===== src/rtl/systolic_input_skewer_if.sv =====
// Edge-feed bus between a tile sequencer and the systolic input skewer.
// The master drives tile control and beats; the slave returns the skewed wavefront.
interface systolic_input_skewer_if #(
    parameter int N     = 4,
    parameter int WIDTH = 8,
    parameter int CNT_W = 8
);
    logic                 start;
    logic [CNT_W-1:0]     k_len;
    logic                 in_valid;
    logic                 in_ready;
    logic [N*WIDTH-1:0]   in_data;
    logic [N*WIDTH-1:0]   out_data;
    logic [N-1:0]         out_first;
    logic                 busy;
    logic                 done;

    modport master (
        output start, k_len, in_valid, in_data,
        input  in_ready, out_data, out_first, busy, done
    );

    modport slave (
        input  start, k_len, in_valid, in_data,
        output in_ready, out_data, out_first, busy, done
    );
endinterface


===== src/rtl/systolic_input_skewer.sv =====
// Delays lane i of each accepted FP8 beat by i cycles to build the diagonal wavefront
// for one PE-array edge, tagging the tile's first beat and zero-filling bubbles and drain.
module systolic_input_skewer #(
    parameter int N     = 4,
    parameter int WIDTH = 8,
    parameter int CNT_W = 8
) (
    input  logic                    clk,
    input  logic                    rst_n,
    systolic_input_skewer_if.slave  bus
);
    typedef enum logic [1:0] {S_IDLE, S_LOAD, S_DRAIN} state_t;

    localparam int               DW         = $clog2(N + 1);
    localparam logic [DW-1:0]    DRAIN_INIT = DW'((N > 1) ? (N - 2) : 0);
    localparam logic [DW-1:0]    DRAIN_ONE  = DW'(1);
    localparam logic [CNT_W-1:0] CNT_ONE    = CNT_W'(1);

    state_t             r_state, w_state_next;
    logic [CNT_W-1:0]   r_k_len, w_k_len_next;
    logic [CNT_W-1:0]   r_beat_cnt, w_beat_cnt_next;
    logic [DW-1:0]      r_drain_cnt, w_drain_cnt_next;
    logic               r_done, w_done_next;
    logic [N*WIDTH-1:0] w_push_data;
    logic               w_push_first;
    logic [N*WIDTH-1:0] w_out_data;
    logic [N-1:0]       w_out_first;

    always_ff @(posedge clk or negedge rst_n) begin
        if (!rst_n) begin
            r_state     <= S_IDLE;
            r_k_len     <= '0;
            r_beat_cnt  <= '0;
            r_drain_cnt <= '0;
            r_done      <= 1'b0;
        end else begin
            r_state     <= w_state_next;
            r_k_len     <= w_k_len_next;
            r_beat_cnt  <= w_beat_cnt_next;
            r_drain_cnt <= w_drain_cnt_next;
            r_done      <= w_done_next;
        end
    end

    // Anything not an accepted beat pushes zeros, so bubbles and the drain tail add nothing.
    always_comb begin
        w_state_next     = r_state;
        w_k_len_next     = r_k_len;
        w_beat_cnt_next  = r_beat_cnt;
        w_drain_cnt_next = r_drain_cnt;
        w_done_next      = 1'b0;
        w_push_data      = '0;
        w_push_first     = 1'b0;
        case (r_state)
            S_IDLE: begin
                if (bus.start && (bus.k_len != '0)) begin
                    w_k_len_next    = bus.k_len;
                    w_beat_cnt_next = '0;
                    w_state_next    = S_LOAD;
                end
            end
            S_LOAD: begin
                if (bus.in_valid) begin
                    w_push_data     = bus.in_data;
                    w_push_first    = (r_beat_cnt == '0);
                    w_beat_cnt_next = r_beat_cnt + CNT_ONE;
                    if ((r_beat_cnt + CNT_ONE) == r_k_len) begin
                        if (N > 1) begin
                            w_state_next     = S_DRAIN;
                            w_drain_cnt_next = DRAIN_INIT;
                        end else begin
                            w_state_next = S_IDLE;
                            w_done_next  = 1'b1;
                        end
                    end
                end
            end
            S_DRAIN: begin
                if (r_drain_cnt == '0) begin
                    w_state_next = S_IDLE;
                    w_done_next  = 1'b1;
                end else begin
                    w_drain_cnt_next = r_drain_cnt - DRAIN_ONE;
                end
            end
            default: w_state_next = S_IDLE;
        endcase
    end

    // Lane gi is a chain of gi+1 registers; element and first bit travel together.
    genvar gi;
    generate
        for (gi = 0; gi < N; gi++) begin : g_lane
            logic [WIDTH-1:0] r_data  [0:gi];
            logic             r_first [0:gi];

            always_ff @(posedge clk or negedge rst_n) begin
                if (!rst_n) begin
                    for (int j = 0; j <= gi; j++) begin
                        r_data[j]  <= '0;
                        r_first[j] <= 1'b0;
                    end
                end else begin
                    r_data[0]  <= w_push_data[gi*WIDTH +: WIDTH];
                    r_first[0] <= w_push_first;
                    for (int j = 1; j <= gi; j++) begin
                        r_data[j]  <= r_data[j-1];
                        r_first[j] <= r_first[j-1];
                    end
                end
            end

            assign w_out_data[gi*WIDTH +: WIDTH] = r_data[gi];
            assign w_out_first[gi]               = r_first[gi];
        end
    endgenerate

    assign bus.out_data  = w_out_data;
    assign bus.out_first = w_out_first;
    assign bus.in_ready  = (r_state == S_LOAD);
    assign bus.busy      = (r_state != S_IDLE);
    assign bus.done      = r_done;
endmodule

===== src/flat_wrapper.sv =====
// flat-port wrapper written by rule: the top's interface ports become plain ports
module systolic_input_skewer_flat 
#(
    parameter int N     = 4,
    parameter int WIDTH = 8,
    parameter int CNT_W = 8
)
  (clk, rst_n, bus_start, bus_k_len, bus_in_valid, bus_in_data, bus_in_ready, bus_out_data, bus_out_first, bus_busy, bus_done);
  systolic_input_skewer_if #(.N(N), .WIDTH(WIDTH), .CNT_W(CNT_W)) bus_i ();
  input  logic clk;
  input  logic rst_n;
  input wire logic [$bits(bus_i.start)-1:0] bus_start;
  input wire logic [$bits(bus_i.k_len)-1:0] bus_k_len;
  input wire logic [$bits(bus_i.in_valid)-1:0] bus_in_valid;
  input wire logic [$bits(bus_i.in_data)-1:0] bus_in_data;
  output wire logic [$bits(bus_i.in_ready)-1:0] bus_in_ready;
  output wire logic [$bits(bus_i.out_data)-1:0] bus_out_data;
  output wire logic [$bits(bus_i.out_first)-1:0] bus_out_first;
  output wire logic [$bits(bus_i.busy)-1:0] bus_busy;
  output wire logic [$bits(bus_i.done)-1:0] bus_done;
  assign bus_i.start = bus_start;
  assign bus_i.k_len = bus_k_len;
  assign bus_i.in_valid = bus_in_valid;
  assign bus_i.in_data = bus_in_data;
  assign bus_in_ready = bus_i.in_ready;
  assign bus_out_data = bus_i.out_data;
  assign bus_out_first = bus_i.out_first;
  assign bus_busy = bus_i.busy;
  assign bus_done = bus_i.done;
  systolic_input_skewer #(.N(N), .WIDTH(WIDTH), .CNT_W(CNT_W)) u_core (.clk(clk), .rst_n(rst_n), .bus(bus_i));
endmodule

===== config.mk =====
export PLATFORM = asap7
export DESIGN_NAME = systolic_input_skewer_flat
export DESIGN_NICKNAME = d
export VERILOG_FILES = /design/src/rtl/systolic_input_skewer_if.sv /design/src/rtl/systolic_input_skewer.sv /design/src/flat_wrapper.sv
export SDC_FILE = /design/constraint.sdc
export NUM_CORES = 1
export LEC_CHECK = 0
export BUFFER_PORTS_ARGS = -buffer_cell BUFx2_ASAP7_75t_R
export CAP_MARGIN = 20
export CORE_UTILIZATION = 51
export CORNER = TC
export DETAILED_ROUTE_END_ITERATION = 6
export PLACE_DENSITY = 0.83
export SETUP_SLACK_MARGIN = 10.0
export SYNTH_ARGS = -nofsm -noshare
export SYNTH_HDL_FRONTEND = slang
export SYNTH_SLANG_ARGS = --single-unit

===== constraint.sdc =====
# times in ps, capacitances in fF
create_clock -name clk -period 310 [get_ports clk]
set_clock_uncertainty 20 [all_clocks]
set_input_delay 62 -clock clk [delete_from_list [all_inputs] [get_ports clk]]
set_output_delay 62 -clock clk [all_outputs]
set_load 5 [all_outputs]

==> impl_results.md <==
* Area grow syn2layout at 29.6%
* Initial core utilization at 53.0%
* ANT cells at 0
* Clock sink total at 106
* Status: finished with violations
* #FFs+latches synth at 106
* Launching point of the worst reg2reg path: u_core.r_beat_cnt[1]
* Worst r2r dst: u_core.r_drain_cnt[1]
* GRT overflow at 0
* Post-layout min period at 325 ps
* Final period util at 105%
* Synth warn at 1
* Multi-input logic area at ~13 sq um
* M4 GRT Util at a little under 3%
* IO Count at 83
* Netlist area before placement at around 60 sq um
* Mean routed wirelength per cell at 1.41 um
* Clock transition at the registers of the reported paths at about 30 ps
* Maximum clock frequency at roughly 3100 MHz
* Net count, final at between 600 and 700
* Req. time, crit path at ~340 ps
* Placer Congestion at around 0.52
* GRT Overall Usage at about 7.5%
* Fillers at around 520
* Endpoints failing hold at 0
* DR vias/cell at around 5.3
* IO Port Bufs at 82
* Residual DRC count at 0
* Critical path type: register to register
* Sequential area share after synthesis at 66.7%
* RSZ-0062 raised after global routing: yes
* Share of cells above drive strength 1 at 39.4%
* Most common cell after layout, fill and taps aside: BUFx2
* Cells after Synth at around 360
* CTS tree: built
* Hpwl dp at roughly 700 um
* R2R cell count at 7
* CTS HTree Levels at 3
* Worst setup margin at -15.2 ps
* Worst-margin pin slew at between 100 and 150 ps
* Netlist cell types at 30
* Hold Crit Class: input pin to register
* Power per cell area at around 14000 nW/um^2
* Die Y at roughly 13 um
* Clk root buf: BUFx4
* Die X at roughly 13 um
* Core Area at ~110 sq um
* Deepest clock path buffer count at 2
* Skew-Pair Late Insertion Delay at approximately 66 ps
* Most frequent cells in the layout: 123 x BUFx2, 106 x DFFASRHQNx1, 106 x TIEHIx1, 93 x INVx1, 36 x AND2x2
* Critical Path Fanout Max at 5
* Drt first pass iters at 4
* Failing checks: setup timing
* Post-route ant nets at 0
* Iter 0 DRT Violations at 95
* First-pass GRT wire length at between 1.5 and 2 mm
* CP endpoint: u_core.r_drain_cnt[1]
* VDD IR-drop max at ~5.7 mV
* M3 Usage GRT at 15.4%
* Syn avg cell area at 0.166 sq um
* Routing usage on M2 at 14.9%
* Total number of vias at 3592
* Max-slew violations at 0
* Lkg Pwr at 49.1 nW
* Grt peak-use layer: M3
* Fin cells at slightly below 700
* Total power at 1.08 mW
* WL final at about 960 um
* Origin of the worst setup path: u_core.r_beat_cnt[1]
* Pin count of the biggest net entering global routing at 35
* Vias in the first global route at between 3000 and 4000
* Worst slew margin at 56.5%
* # setup viols final at 2
* Cts bufs inserted at 9
* CP Capture Type: register
* Row cnt at 39
* Post-placement cell count at approximately 610
* Storage cell area at between 40 and 50 sq um
* CP startpoint kind: register
* Max-cap violation count at 0
* Hold WS at between 6 and 7 ps
* Reg2reg setup slack at -15 ps
* Crit path DAT at about 350 ps
* Die ar. at ~170 sq um
==> cells by family after synthesis <==
group,Yosys count,share of synthesized area (%)
XOR/XNOR,12,3.24
buffers and inverters,129,11.5
AO/OA/AOI/OAI,39,6.90
AND/OR/NAND/NOR,75,11.6
flip-flops,106,66.7
other,1,0.0726
==> registers in the layout (all words and copies together), names as in the netlist <==
name and cells:
u_core.bus.done 1, u_core.g_lane.r_first 1, u_core.r_beat_cnt 8, u_core.g_lane.r_data 56
u_core.bus.out_first 3, u_core.r_drain_cnt 3, u_core.bus.out_data 24, u_core.r_state 2
u_core.r_k_len 8
==> worst max-delay path, cell delays in order, from the launching register on <==
cell	delay, ps
DFFASRHQNx1	74
BUFx6f	27
OR3x1	35
OR2x2	30
XNOR2x2	30
AND5x1	38
AO21x2	29
OA22x2	26
==> area by class of cell <==
type / count / area share, %
inverters: 93 / 5.21
well taps: 78 / 2.91
clock buffers: 12 / 1.85
clock inverters: 4 / 0.523
repair buffers: 154 / 15.2
flip-flops and latches: 106 / 51.5
multi-input cells: 126 / 16.9
tie cells: 106 / 5.94
==> synthesized netlist by cell type <==
cell type | count | area share (%)
AND2x2 | 37 | 5.4
AND3x1 | 6 | 0.87
AND4x1 | 1 | 0.17
AND4x2 | 1 | 0.19
AND5x1 | 3 | 0.58
AO21x1 | 10 | 1.5
AO221x1 | 1 | 0.24
AO32x1 | 1 | 0.19
AOI21x1 | 2 | 0.39
BUFx2 | 33 | 4.0
BUFx6f | 3 | 0.73
DFFASRHQNx1 | 106 | 67
INVx1 | 93 | 6.8
NAND2x1 | 16 | 2.3
NOR2x1 | 1 | 0.15
NOR3x1 | 2 | 0.53
OA211x2 | 1 | 0.19
OA21x2 | 13 | 2.2
OA22x2 | 1 | 0.24
OAI21x1 | 9 | 1.7
OAI22x1 | 1 | 0.24
OR2x2 | 2 | 0.29
OR2x6 | 1 | 0.29
OR3x1 | 2 | 0.29
OR4x1 | 2 | 0.34
OR5x1 | 1 | 0.19
TIEHIx1 | 1 | 0.073
XNOR2x1 | 2 | 0.58
XNOR2x2 | 8 | 2.1
XOR2x2 | 2 | 0.53
==> through the flow <==
stage	cell area [sq um]	setup TNS, ps	utilization (%)	setup slack (ps)
after floorplan	64.8	-42.7	-	-20.9
after CTS	77.7	-17.1	68.3	-12.5
after global placement	72.2	-14.6	63.5	-9.32
final	78.1	-19.2	68.6	-15.2
after detailed placement	72.2	-37.0	63.5	-18.4
after global routing	78.1	-37.7	68.6	-19.2
==> report_power, final <==
group	total, mW	switching (mW)	internal [mW]
clock	0.226	0.133	0.0929
combinational	0.404	0.191	0.213
sequential	0.450	0.0467	0.403
==> how the worst min path moves through the flow <==
stage	from	end	slack (ps)	cells past startpoint
detailed placement	u_core.g_lane[2].r_data[10]	u_core.bus.out_data[18]	27	1
floorplan	rst_n	u_core.bus.done	21	0
CTS	bus_in_data[21]	u_core.g_lane[2].r_data[21]	5	3
global route	bus_in_data[21]	u_core.g_lane[2].r_data[21]	1	3
finish	bus_in_data[21]	u_core.g_lane[2].r_data[21]	7	3
global placement	u_core.g_lane[1].r_data[12]	u_core.bus.out_data[12]	27	1
==> what timing repair did <==
| item | in CTS | in global routing |
|---|---|---|
| setup buffers | 5 | 4 |
| pin swaps | 9 | 4 |
| setup endpoints to repair | 6 | 7 |
| hold endpoints to repair | 68 | 0 |
| hold buffers | 43 | 0 |
| resized for setup | 3 | 1 |
==> layer usage <==
metal	vias up	routed length [um]
M2	1946	292
M4	52	111
M1	1393	-
M3	201	500
M6	0	0
M7	-	0
M5	0	53
(Power assumes the default switching activity.)
